**config.mk**
```make
export PLATFORM = asap7
export DESIGN_NAME = pivot_search_axis
export DESIGN_NICKNAME = d
export VERILOG_FILES = /design/src/rtl/pivot_search_axis.sv
export SDC_FILE = /design/constraint.sdc
export NUM_CORES = 1
export LEC_CHECK = 0
export BUFFER_PORTS_ARGS = -buffer_cell BUFx2_ASAP7_75t_R
export CORE_AREA = 1 1 11.9 11
export CORNER = TC
export CTS_BUF_LIST = BUFx4_ASAP7_75t_R BUFx8_ASAP7_75t_R
export DETAILED_ROUTE_END_ITERATION = 16
export DIE_AREA = 0 0 12.9 12
export PLACE_DENSITY = 0.79
export SLEW_MARGIN = 20
export SYNTH_ARGS = -nofsm -noshare
export SYNTH_HDL_FRONTEND = slang
export SYNTH_SLANG_ARGS = --single-unit
```
**constraint.sdc**
```tcl
# times in ps, capacitances in fF
create_clock -name clk -period 1100 [get_ports clk]
set_input_delay 275 -clock clk [delete_from_list [all_inputs] [get_ports clk]]
set_output_delay 275 -clock clk [all_outputs]
set_load 2 [all_outputs]
```
**src/rtl/pivot_search_axis.sv**
```systemverilog
// pivot_search_axis: streaming arg-extremum finder for the solver pivot step.
// Consumes one N_ROWS x N_COLS matrix per frame (column-major beats) and
// reports the row/col/value of the selected pivot, a found flag and
// frame-length error bits.
//
// Handshake: a beat or result moves on a rising edge where valid && ready are
// both high; valid never waits on ready, s_ready is high in SCAN and DRAIN,
// m_valid is high only in HOLD, so input and result never overlap in a cycle.
module pivot_search_axis #(
    parameter int WIDTH     = 16,
    parameter int N_ROWS    = 4,
    parameter int N_COLS    = 4,
    parameter int EXCL_DIAG = 1,
    localparam int RW = (N_ROWS > 1) ? $clog2(N_ROWS) : 1,
    localparam int CW = (N_COLS > 1) ? $clog2(N_COLS) : 1
) (
    input  logic             clk,
    input  logic             rst,
    input  logic [1:0]       mode,
    input  logic             s_valid,
    output logic             s_ready,
    input  logic [WIDTH-1:0] s_data,
    input  logic             s_last,
    output logic             m_valid,
    input  logic             m_ready,
    output logic [RW-1:0]    m_row,
    output logic [CW-1:0]    m_col,
    output logic [WIDTH-1:0] m_value,
    output logic             m_found,
    output logic [1:0]       m_err
);

    typedef enum logic [1:0] {
        SCAN  = 2'd0,
        DRAIN = 2'd1,
        HOLD  = 2'd2
    } state_t;

    state_t           r_state;
    state_t           w_state_next;

    logic [RW-1:0]    r_row;
    logic [CW-1:0]    r_col;
    logic [1:0]       r_mode;
    logic             r_found;
    logic [RW-1:0]    r_best_row;
    logic [CW-1:0]    r_best_col;
    logic [WIDTH-1:0] r_best_val;
    logic [1:0]       r_err;

    logic             w_first;
    logic             w_final;
    logic             w_diag;
    logic             w_cand;
    logic [1:0]       w_mode_in;
    logic [1:0]       w_mode_eff;
    logic [WIDTH:0]   w_ext_in;
    logic [WIDTH:0]   w_ext_best;
    logic [WIDTH:0]   w_mag_in;
    logic [WIDTH:0]   w_mag_best;
    logic             w_better;
    logic             w_take;

    // Beat position, candidate qualification and "strictly better" compare.
    always_comb begin
        w_first    = (r_row == '0) && (r_col == '0);
        w_final    = (r_row == RW'(N_ROWS - 1)) && (r_col == CW'(N_COLS - 1));
        w_diag     = (EXCL_DIAG != 0) && (int'(r_row) == int'(r_col));
        w_cand     = !w_diag;
        // Reserved mode 3 behaves as max signed.
        w_mode_in  = (mode == 2'd3) ? 2'd0 : mode;
        w_mode_eff = w_first ? w_mode_in : r_mode;
        // Magnitudes at WIDTH+1 bits so the most negative value does not wrap.
        w_ext_in   = {s_data[WIDTH-1], s_data};
        w_ext_best = {r_best_val[WIDTH-1], r_best_val};
        w_mag_in   = w_ext_in[WIDTH] ? (~w_ext_in + {{WIDTH{1'b0}}, 1'b1}) : w_ext_in;
        w_mag_best = w_ext_best[WIDTH] ? (~w_ext_best + {{WIDTH{1'b0}}, 1'b1}) : w_ext_best;
        case (w_mode_eff)
            2'd1:    w_better = $signed(s_data) < $signed(r_best_val);
            2'd2:    w_better = w_mag_in > w_mag_best;
            default: w_better = $signed(s_data) > $signed(r_best_val);
        endcase
        // Strict compare: ties keep the earliest element.
        w_take = w_cand && (!r_found || w_better);
    end

    // FSM state register.
    always_ff @(posedge clk) begin
        if (!rst) begin
            r_state <= SCAN;
        end else begin
            r_state <= w_state_next;
        end
    end

    // Next-state and handshake outputs.
    always_comb begin
        w_state_next = r_state;
        s_ready      = 1'b0;
        m_valid      = 1'b0;
        case (r_state)
            SCAN: begin
                s_ready = 1'b1;
                if (s_valid) begin
                    if (s_last) begin
                        w_state_next = HOLD;
                    end else if (w_final) begin
                        w_state_next = DRAIN;
                    end
                end
            end
            DRAIN: begin
                s_ready = 1'b1;
                if (s_valid && s_last) begin
                    w_state_next = HOLD;
                end
            end
            HOLD: begin
                m_valid = 1'b1;
                if (m_ready) begin
                    w_state_next = SCAN;
                end
            end
            default: begin
                w_state_next = SCAN;
            end
        endcase
    end

    // Beat counters, latched mode, running best and error bits.
    always_ff @(posedge clk) begin
        if (!rst) begin
            r_row      <= '0;
            r_col      <= '0;
            r_mode     <= 2'd0;
            r_found    <= 1'b0;
            r_best_row <= '0;
            r_best_col <= '0;
            r_best_val <= '0;
            r_err      <= 2'b00;
        end else begin
            case (r_state)
                SCAN: begin
                    if (s_valid) begin
                        if (w_first) begin
                            r_mode <= w_mode_in;
                        end
                        if (w_take) begin
                            r_found    <= 1'b1;
                            r_best_row <= r_row;
                            r_best_col <= r_col;
                            r_best_val <= s_data;
                        end
                        if (r_row == RW'(N_ROWS - 1)) begin
                            r_row <= '0;
                            r_col <= r_col + CW'(1);
                        end else begin
                            r_row <= r_row + RW'(1);
                        end
                        if (s_last) begin
                            r_err <= w_final ? 2'b00 : 2'b01;
                        end else if (w_final) begin
                            r_err <= 2'b10;
                        end
                    end
                end
                HOLD: begin
                    if (m_ready) begin
                        r_row      <= '0;
                        r_col      <= '0;
                        r_found    <= 1'b0;
                        r_best_row <= '0;
                        r_best_col <= '0;
                        r_best_val <= '0;
                        r_err      <= 2'b00;
                    end
                end
                default: begin
                end
            endcase
        end
    end

    assign m_row   = r_best_row;
    assign m_col   = r_best_col;
    assign m_value = r_best_val;
    assign m_found = r_found;
    assign m_err   = r_err;

endmodule
```
After elaboration in Yosys (flattened, before gate mapping)
Cells that the tools add are included.

Bits in registers: 31. Input bits: 23. Output and inout bits: 25. Logic and storage cells: 88.

Add/sub/neg operators: 4. Order comparisons: 3. Equal/unequal tests: 14. Muxes and demuxes: 38. Bitwise logic cells: 2. Reduce and logical (&&, ||, !) cells: 18.

Operator list (number): 2-to-1 mux 16 bit (3); 2-to-1 mux 2 bit (18); adder 17 x 1 -> 17 bit (second input constant) (2); 2-to-1 mux 17 bit (2); inverter 17 bit (2); one-hot mux 16 bit (2 select lines) (1); one-hot mux 2 bit (2 select lines) (5); greater-than comparator 17 bit (1); greater-than comparator 16 bit (1); < comparator 16 bit (1); AND reduction 4 bit (4); equality test 2 bit (second input constant) (5); != test 2 bit (second input constant) (5); logical NOT 2 bit (3); 2-to-1 mux 1 bit (6); one-hot mux 2 bit (3 select lines) (1); adder 2 x 1 -> 2 bit (second input constant) (2); equality test 2 x 1 -> 1 bit (second input constant) (2); logical AND 1 bit (4); one-hot mux 1 bit (2 select lines) (2); != test 3 bit (second input constant) (1); AND reduction 3 bit (1); equality test 2 bit (1); logical NOT 1 bit (2); 4 further kinds (4).

Longest topological paths before layout
Gate-level depths: netlist (run 1).

Depth after elaboration: 10. Gate-level depth with buffers: 13. Gate-level depth less buffers: 10.

Least setup slack after synthesis (run 1)
Ideal clock, no wire load.

Path type: in2reg. Start point: in s_data[3]. End point: reg r_best_row[0] (netlist: m_row[0]). Setup time: 17.5 ps. Data arrival time: 638.9 ps. Required time: 1082.5 ps. Path slack: 443.6 ps. Stages on the path: 13. Buffers on the path: 3. Cells stage by stage: BUFx3 -> OR5x1 -> BUFx6f -> OA21x2 -> XNOR2x2 -> OR2x2 -> AND4x2 -> AND4x1 -> AOI211x1 -> AOI211x1 -> BUFx6f -> OA211x2 -> OA21x2.

Longest elaborated chain between the ends: 9. Elaborated cells between the ends (all ways): 11. Those cells by class: add/sub (1); order compare (3); eq/ne (1); mux (2); bitwise (1); reduce/logical (3).

Ends and longest elaborated chain: start, declared (RTL line 22) `input logic [WIDTH-1:0] s_data,`; inverter 17 bit (RTL line 76) `w_mag_in = w_ext_in[WIDTH] ? (~w_ext_in + {{WIDTH{1'b0}}, 1'b1}) : w_ext_in;`; adder 17 x 1 -> 17 bit (RTL line 76); 2-to-1 mux 17 bit (RTL line 76); greater-than comparator 17 bit (RTL line 80) `2'd2: w_better = w_mag_in > w_mag_best;`; one-hot mux 1 bit (2 select lines) (*) (RTL line 78) `case (w_mode_eff)`; logical OR 1 bit (*) (RTL line 84) `w_take = w_cand && (!r_found || w_better);`; logical AND 1 bit (*) (RTL line 84); != test 2 bit (no line) (*); AND reduction 4 bit (no line) (*); end signal, assigned (RTL line 150) `r_best_row <= r_row;`; end, declared (RTL line 46) `logic [RW-1:0] r_best_row;`.

Every way passes the cells marked *; elsewhere a longest branch is shown, timed or not. A chain may end at the register's enable or synchronous reset.

Final worst setup path (run 1)
Start point: in s_data[0]. End point: reg r_found (netlist: m_found).

Longest elaborated chain between the ends: 9. Elaborated cells between the ends (all ways): 11. Those cells by class: add/sub (1); order compare (3); eq/ne (1); mux (2); bitwise (1); reduce/logical (3).

Ends and longest elaborated chain: inverter 17 bit (RTL line 76); adder 17 x 1 -> 17 bit (RTL line 76); 2-to-1 mux 17 bit (RTL line 76); greater-than comparator 17 bit (RTL line 80); one-hot mux 1 bit (2 select lines) (*) (RTL line 78); logical OR 1 bit (*) (RTL line 84); logical AND 1 bit (*) (RTL line 84); != test 2 bit (no line) (*); AND reduction 4 bit (no line) (*); end signal, assigned (RTL line 136) `r_found <= 1'b0;`; end signal, assigned (RTL line 149) `r_found <= 1'b1;`; end signal, assigned (RTL line 171) `r_found <= 1'b0;`; end, declared (RTL line 45) `logic r_found;`.

Marked as above.

==> results_dict.tcl, run 1 <==
set metrics [dict create \
    status "finished clean" \
    cts_hold_buf 0 \
    drv_cap 0 \
    design.die.area_sq_um 154.8 \
    synth_fa_ha_area_share_pct 1.005 \
    async_flop_share_pct 0 \
    yosysUniqueCellTypes 48 \
    clk_latency_ps 55 \
    io_buffers 47 \
    drtIter0Drc 101 \
    finalClockSkew_ps 2.772 \
    cts_resized 0 \
    fin_util_pct 51.96 \
    syn_area_per_cell_sq_um 0.1238 \
    area_growth_pct 4.940 \
    overflow 0 \
    endpoint "m_found" \
    wl_um 1037 \
    path_depth 12 \
    drc 0 \
    die_x_um 12.90 \
    irDropWorstVdd_mv 0.7332 \
    crit_path_cell_trace "BUFx2 > OR5x1 > OA21x2 > XOR2x2 > XOR2x1 > AND5x2 > NAND2x1 > OAI21x1 > AOI211x1 > BUFx3 > OAI21x1 > OA211x2" \
    core_sq_um 105.5 \
    synth_simple_gate_area_share_pct 26.12 \
    synth.largest_area_cell "DFFHQNx1" \
    grt_first_pass_wirelength_um 1684 \
    cp_top_family "compound AO/OA/AOI/OAI gates" \
    synthFlopType "DFFHQNx1" \
    synth_compound_area_share_pct 29.58 \
    min_period_ps 700.8 \
    power_density_nw_per_um2 2356 \
    dp_hpwl_um 782.7 \
    reg2reg_slack_ps 551 \
    hold_path.class "flip-flop to flip-flop" \
    drive_gt1_share_pct 51.02 \
    clockBufferDepth 2 \
    nNetsFinal 463 \
    endpoint_kind "flip-flop" \
    grt_max_degree 51 \
    fillers 557 \
    fp-row-count 36 \
    arrival_ps 743 \
    r2r-end "m_found" \
    yosysSeqAreaShare_pct 17.30 \
    layout_common_cells "47 x BUFx2, 39 x INVx1, 33 x AND2x2" \
    ant_nets 0 \
    fin_crit_sh_pct 63.71 \
    r2r_cells 11 \
    ioPinCount 48 \
    cts-root-buf "BUFx4" \
    setup_viol 0 \
    synth_comb_area_leader "compound AO/OA/AOI/OAI gates" \
    wire_per_inst_um 2.021 \
    cts.clk_slew.worst_paths_ps 20 \
    synthXorXnorAreaFrac_pct 15.24 \
    crit_type "primary input to flip-flop" \
    track_usage_pct 8.076 \
    finalMaxSlewViolations 0 \
    ys_ff_latch 31 \
    place.gp.congestion 0.5479 \
    fmax_mhz 1427 \
    cts_setup_buffers 0 \
    rsz0062_at_grt "no" \
    ys_warn_count 1 \
    hold_viol_final 0 \
    synth_area_leaders "DFFHQNx1 17%, XNOR2x2 9.2%, OA211x2 6.5%" \
    synthCells 422 \
    syn_nets 445 \
    tightest_slew_ps 182.7 \
    reg2reg_from "m_value[15]" \
    num_vias 3854 \
    cts_tree "done" \
    cts_buffers 5 \
    path_common_cell "OAI21x1" \
    cp_max_fo 22 \
    grt_pass1_vias 3576 \
    cts.sinks 31 \
    crit_buf_inv 2 \
    p_leak_nw 47.59 \
    final_common_cell "BUFx2" \
    final.setup.tns_ps 0 \
    slowest_delay_ps 79 \
    crit_start "s_data[0]" \
    crit_path_top_delay_cell "OR5x1" \
    die_y_um 12 \
    n_antenna_cell 0 \
    h-tree-depth 2 \
    avgViaCountPerCell 7.513 \
    syn_area_sq_um 52.24 \
    timing.slew.headroom_pct 42.91 \
    dr.pass1.iters 6 \
    start_kind "primary input" \
    initial_core_util_pct 49.52 \
    p_total_mw 0.1291 \
    worstPathRequired_ps 1142 \
    yosys.area.top_type_share_pct 17.30 \
]
==> metal layers <==
metal  wire length (um)  vias to the layer above  track usage, %
M3                  531                      225           16.98
M1                    -                     1509               -
M2                  384                     2081           18.58
M6                    0                        0               0
M5                   28                        0           1.769
M4                   92                       39           1.705
M7                    0                        -               0
==> worst min-delay path by stage <==
stage          startpoint          to  cells after the start  slack [ps]
2_1_floorplan   r_mode[0]   r_mode[0]                      2          81
6_report       r_state[1]  r_state[0]                      1          80
3_5_place_dp     m_err[0]    m_err[0]                      2          79
4_1_cts        r_state[1]  r_state[0]                      1          79
5_1_grt          m_err[0]    m_err[0]                      2          81
3_3_place_gp     m_err[0]    m_err[0]                      2          79
==> cell families after synthesis <==
| kind of cell | count (synthesis) |
|---|---|
| xor gates and xnor gates | 49 |
| and+or+nand+nor | 138 |
| adders and majority gates | 4 |
| DFF | 31 |
| buffers and inverters | 77 |
| AOI/OAI and AO/OA | 123 |
==> area by class of cell <==
| cell class | count | area, sq um | share of cell area [%] |
|---|---|---|---|
| clock inverter | 2 | 0.1312 | 0.2394 |
| clock buffer | 6 | 0.6853 | 1.250 |
| multi-input combinational | 314 | 37.59 | 68.56 |
| timing repair buffer | 48 | 3.514 | 6.410 |
| inverter | 40 | 1.764 | 3.218 |
| tap | 72 | 2.100 | 3.830 |
| sequential | 31 | 9.040 | 16.49 |
==> where the power goes <==
part           switching [mW]  internal [mW]  total (mW)
clock                  0.0122         0.0118      0.0240
combinational          0.0308         0.0320      0.0628
sequential            0.00509         0.0372      0.0423
==> cells in the mapped netlist, types with 2 or more instances <==
cell type,instances
BUFx6f,9
NOR2x1,16
AND5x1,2
OR2x2,5
AO22x1,4
XOR2x1,4
AND3x1,28
AND2x2,33
MAJx2,4
OA22x2,2
AOI211x1,6
XNOR2x2,30
AO21x2,18
XNOR2x1,3
AND5x2,3
BUFx2,16
OR5x1,4
INVx1,39
XOR2x2,12
AND4x2,3
AO21x1,15
OA31x2,7
OA21x2,13
BUFx4f,2
DFFHQNx1,31
NAND3x1,4
OA211x2,29
OR4x1,9
BUFx3,8
OR3x1,5
AO31x2,5
OAI21x1,8
AO32x1,2
AOI21x1,9
AND4x1,6
NAND2x1,16
==> flip-flops by register name, summed over array words and instances (netlist names) <==
| name | flops |
|---|---|
| m_value | 16 |
| m_col | 2 |
| m_err | 2 |
| m_row | 2 |
| r_col | 2 |
| r_mode | 2 |
| r_row | 2 |
| r_state | 2 |
| m_found | 1 |
==> stage by stage <==
step | hold WS (ps) | setup slack, ps | cell area, sq um | std cells
6_report | 80.04 | 399.2 | 54.82 | 513
5_1_grt | 81.24 | 383.5 | 54.82 | 513
4_1_cts | 79.28 | 403.7 | 54.82 | 513
3_5_place_dp | 79.38 | 343.1 | 54.00 | 505
3_3_place_gp | 78.57 | 349.3 | 54.00 | 505
2_1_floorplan | 81.11 | 443.6 | 52.24 | 422
Note: power is estimated with default switching activity, not from simulation.
==> run 2, diff against run 1 <==
- ABC_AREA: not set -> 1
- CORE_AREA: 1 1 11.9 11 -> 1 1 12.9 11.9
- DIE_AREA: 0 0 12.9 12 -> 0 0 13.9 12.9
- PLACE_DENSITY: 0.79 -> 0.78
- clock period: 1100 -> 645 ps (I/O delays scaled with it)
==> results_dict.tcl, run 2 <==
set metrics [dict create \
    status "finished clean" \
    cts.clk_slew.worst_paths_ps 20 \
    min_period_ps 545.0 \
    largest_reg_flops 16 \
    fmax_mhz 1835 \
    synth.largest_area_cell "DFFHQNx1" \
    endpoint_kind "flip-flop" \
    ys_warn_count 1 \
    overflow 0 \
    hold_ws_ps 59.57 \
    rsz0062_at_grt "no" \
    irDropWorstVdd_mv 1.127 \
    syn_area_sq_um 61.72 \
    nNetsFinal 615 \
    layout_common_cells "79 x INVx1, 73 x NOR2x1, 63 x NAND2x1" \
    wire_per_inst_um 1.876 \
    dpl-instance-area_sq_um 65.70 \
    syn_area_per_cell_sq_um 0.1112 \
    clk_latency_ps 54 \
    synthTopCellsByCount "79 x INVx1, 73 x NOR2x1, 63 x NAND2x1, 56 x AOI21x1, 53 x OAI21x1" \
    cts_resized 0 \
    die_y_um 12.90 \
    post-synth-top-count-cell "INVx1" \
    preCtsSetupSlack_ps 67.02 \
    cts_hold_buf 0 \
    p_leak_nw 52.69 \
    fillers 668 \
    crit_type "flip-flop to flip-flop" \
    reg2reg_slack_ps 100 \
    fp-row-count 40 \
    yosys.area.top_type_share_pct 14.65 \
    hold_viol_final 0 \
    cts_tree "done" \
    grt_max_degree 21 \
    setup_viol 0 \
    timing.slew.headroom_pct 40.33 \
    synth_area_leaders "DFFHQNx1 15%, AOI21x1 11%, NOR2x1 10%" \
    drc 0 \
    final_common_cell "INVx1" \
    fin_crit_sh_pct 84.50 \
    clockBufferDepth 2 \
    cts.sinks 31 \
    ant_nets 0 \
    start_kind "flip-flop" \
    arrival_ps 582 \
    drv_cap 0 \
    syn_nets 578 \
    die_x_um 13.90 \
    finalMaxSlewViolations 0 \
    h-tree-depth 2 \
    fin_util_pct 51.92 \
    hold_path.class "flip-flop to flip-flop" \
    drive_gt1_share_pct 26.57 \
    cts-root-buf "BUFx4" \
    dr.pass1.iters 3 \
    cp_max_fo 12 \
    track_usage_pct 8.699 \
    cts_buffers 5 \
    core_sq_um 127.7 \
    yosysSeqAreaShare_pct 14.65 \
    async_flop_share_pct 0 \
    area_growth_pct 7.442 \
    setup_slack_ps 99.99 \
    final.setup.tns_ps 0 \
    finalClockSkew_ps 3.011 \
    place.gp.congestion 0.5369 \
    design.die.area_sq_um 179.3 \
    grt_pass1_vias 4410 \
    num_vias 4593 \
    io_buffers 47 \
    synthFlopType "DFFHQNx1" \
    cts_setup_buffers 0 \
    dp_hpwl_um 1042 \
    worstPathRequired_ps 682 \
    tightest_slew_ps 191.0 \
    drtIter0Drc 72 \
    wl_um 1259 \
    n_antenna_cell 0 \
    synthCells 555 \
    ioPinCount 48 \
    power_density_nw_per_um2 4331 \
    avgViaCountPerCell 6.845 \
    initial_core_util_pct 48.32 \
    final_cell_area_sq_um 66.31 \
    grt_first_pass_wirelength_um 2038 \
    yosysUniqueCellTypes 36 \
    ys_ff_latch 31 \
]
-- run 2: cell types whose count changed in the layout (fill, tap and decap cells not counted), sizes merged, moves of 11 or more --
cell and change:
NOR2 +63, NAND2 +55, AOI21 +47, OAI21 +45
INV +44, XNOR2 -32, NAND3 +22, OA211 -21
AO21 -20, XOR2 +20, AND3 -14, AND2 -11
-- run 2: per-stage QoR --
step           instances  power, mW
5_1_grt              671     0.2977
6_report             671     0.2872
3_3_place_gp         665     0.2515
4_1_cts              671     0.2875
3_5_place_dp         665     0.2542
2_1_floorplan        555     0.2354
-- run 2: final timing paths --
check               from  cells after the start    endpoint
max          m_value[15]                     17  m_value[1]
min              m_found                      1     m_found
max reg2reg  m_value[15]                     17  m_value[1]
min reg2reg      m_found                      1     m_found
-- run 2: report_power, final --
part / internal, mW / switching, mW / total, mW
Clock: 0.0168 / 0.0182 / 0.0350
Sequential: 0.0663 / 0.00953 / 0.0759
Combinational: 0.0653 / 0.111 / 0.176
-- run 2: critical path: stages, from the launching register on --
cell and delay [ps]:
DFFHQNx1 112, AOI21x1 66, NOR2x2 39, NAND2x2 28, OAI21x1 19, NAND2x2 25
NOR2x1 17, OAI21x1 20, NOR2x1 20, AND2x2 27, NAND2x2 16, INVx2 9
AOI21x1 13, AOI21x1 17, OAI21x1 17, BUFx3 41, NAND3x1 16, AOI21x1 15
-- run 2: metal layers --
metal | wire, um | share of wire [%] | GRT usage (%)
M3 | 644 | 51 | 18.98
M7 | 0 | 0 | 0
M4 | 127 | 10 | 1.477
M2 | 460 | 37 | 19.88
M5 | 26 | 2.1 | 1.502
M6 | 0 | 0 | 0
-- run 2: cells by family (layout without fill, tap and decap cells) --
kind of cell	count (synthesis)	count (layout)	synth area share, %
XOR/XNOR	37	37	9.662
adder cells (fa/ha/maj)	2	2	0.4252
AND/OR/NAND/NOR	231	231	38.25
flip-flops	31	31	14.65
buffers and inverters	110	146	10.13
AO/OA/AOI/OAI	144	144	26.88
-- run 2: cell type report --
type                       count  area (sq um)  area share [%]
timing repair buffer          54         4.039           6.091
clock buffer                   6        0.6124          0.9235
multi-input combinational    414         46.42           70.01
inverter                      86         3.864           5.827
sequential                    31         9.040           13.63
tap                           80         2.333           3.518
==> run 3, diff against run 2 <==
- PLACE_DENSITY: 0.78 -> 0.8
- clock period: 645 -> 490 ps (I/O delays scaled with it)
==> results_dict.tcl, run 3 (same netlist as run 2, synthesis figures left out) <==
set metrics [dict create \
    status "finished clean" \
    finalClockSkew_ps 4.666 \
    tightest_slew_ps 142.4 \
    cts_buffers 5 \
    r2r-end "m_col[0]" \
    finalMaxSlewViolations 0 \
    worstPathRequired_ps 528 \
    reg2reg_from "m_value[0]" \
    die_y_um 12.90 \
    holdPathEnd "m_found" \
    cp_max_fo 6 \
    drtIter0Drc 62 \
    multi_input_area_sq_um 46.55 \
    cts_setup_buffers 0 \
    setup_viol 0 \
    final_common_cell "INVx1" \
    ant_nets 0 \
    final.setup.tns_ps 0 \
    power_density_nw_per_um2 5730 \
    largest_reg_flops 16 \
    grt_max_degree 21 \
    worstHoldStart "m_found" \
    dp.cells 713 \
    drc 0 \
    crit_type "flip-flop to flip-flop" \
    dpl-instance-area_sq_um 70.38 \
    num_vias 4804 \
    die_x_um 13.90 \
    cts.sinks 31 \
    grt_first_pass_wirelength_um 2156 \
    arrival_ps 505 \
    fin_crit_sh_pct 95.28 \
    clockBufferDepth 2 \
    irDropWorstVdd_mv 1.551 \
    dp_hpwl_um 1122 \
    cts_hold_buf 0 \
    final-seq-area_sq_um 9.040 \
    layout_common_cells "79 x INVx1, 73 x NOR2x1, 63 x NAND2x1" \
    clk_latency_ps 56 \
    fp-row-count 40 \
    p_leak_nw 59.98 \
    rsz0062_at_grt "no" \
    initial_core_util_pct 48.32 \
    nNetsFinal 665 \
    overflow 0 \
    instances_no_fill 723 \
    drive_gt1_share_pct 32.66 \
    area_growth_pct 15.64 \
    design.die.area_sq_um 179.3 \
    cts-root-buf "BUFx4" \
    wire_per_inst_um 1.783 \
    grt_pass1_vias 4737 \
    cts_tree "done" \
    min_period_ps 466.9 \
    h-tree-depth 2 \
    fmax_mhz 2142 \
    final_cell_area_sq_um 71.37 \
    hold_path_depth 1 \
    io_buffers 47 \
    drv_cap 0 \
    hold_path.class "flip-flop to flip-flop" \
    slowest_delay_ps 76 \
    wl_um 1289 \
    cts.clk_slew.worst_paths_ps 23 \
    start_kind "flip-flop" \
    n_antenna_cell 0 \
    hold_viol_final 0 \
    avgViaCountPerCell 6.645 \
    endpoint_kind "flip-flop" \
    crit_path_top_delay_cell "DFFHQNx1" \
    reg2reg_slack_ps 23 \
    track_usage_pct 9.116 \
    place.gp.congestion 0.5601 \
    crit_path_cell_trace "NAND2x1 > NOR3x1 > NAND3x1 > OAI21x1 > XOR2x2 > INVx1 > NOR2x1 > NOR2x1 > NAND2x1 > NOR2x1 > AOI21x1 > AOI21x1 > OAI21x1 > BUFx6f > NAND3x1 > AOI21x1" \
    hold_ws_ps 62.33 \
    core_sq_um 127.7 \
    dr.pass1.iters 4 \
    fillers 689 \
    r2r_cells 16 \
    ioPinCount 48 \
    cts_resized 0 \
    timing.slew.headroom_pct 55.51 \
]
[run 3: cell count changes in the layout (fill, tap and decap cells not counted)]
cell     change
INVx2        +1
INVx3        +1
BUFx8        +1
BUFx4        -1
BUFx3       +44
NAND3x2      +1
NAND3x1      -1
BUFx6f       +6
[run 3: cell type report]
type                    count  area share (%)
clock buffers               6          0.9602
clock inverters             2          0.1839
inverters                  86           5.414
multi-input cells         414           65.23
flip-flops and latches     31           12.67
well taps                  80           3.269
repair buffers            104           12.28
[run 3: how the worst max path moves through the flow]
stage	startpoint	to	slack, ps	cells after the start
after floorplan	s_data[0]	m_col[0]	-1	20
after global placement	s_data[5]	m_value[5]	-5	18
after detailed placement	s_data[5]	m_value[7]	-13	19
after CTS	m_value[15]	m_value[13]	21	18
after global routing	m_value[0]	m_value[12]	1	16
final	m_value[0]	m_col[0]	23	16
[run 3: critical path, delay by kind of cell (launching register included)]
| family | cells | cell delay [ps] |
|---|---|---|
| AND/OR/NAND/NOR | 8 | 203 |
| AO/OA/AOI/OAI | 5 | 89 |
| flip-flops | 1 | 76 |
| buffers and inverters | 2 | 42 |
| XOR/XNOR | 1 | 35 |
[run 3: metrics by stage]
step / setup slack [ps] / total power [mW] / util, %
2_1_floorplan: -1.051 / 0.3113 / -
3_3_place_gp: -5.350 / 0.3528 / 55.10
3_5_place_dp: -12.64 / 0.3575 / 55.10
4_1_cts: 20.85 / 0.4086 / 55.74
5_1_grt: 1.140 / 0.4236 / 55.88
6_report: 23.13 / 0.4089 / 55.88
[run 3: power breakdown]
part	switching, mW	internal [mW]
clock	0.0269	0.0265
combinational	0.153	0.104
sequential	0.0111	0.0872
total	0.191	0.218
[run 3: metal layers]
metal | GRT usage [%] | up-vias | wire, um
M3 | 20.75 | 234 | 695
M6 | 0 | 0 | 0
M5 | 1.877 | 0 | 32
M4 | 1.455 | 41 | 98
M2 | 19.68 | 2578 | 463
M7 | 0 | - | 0
M1 | - | 1951 | -
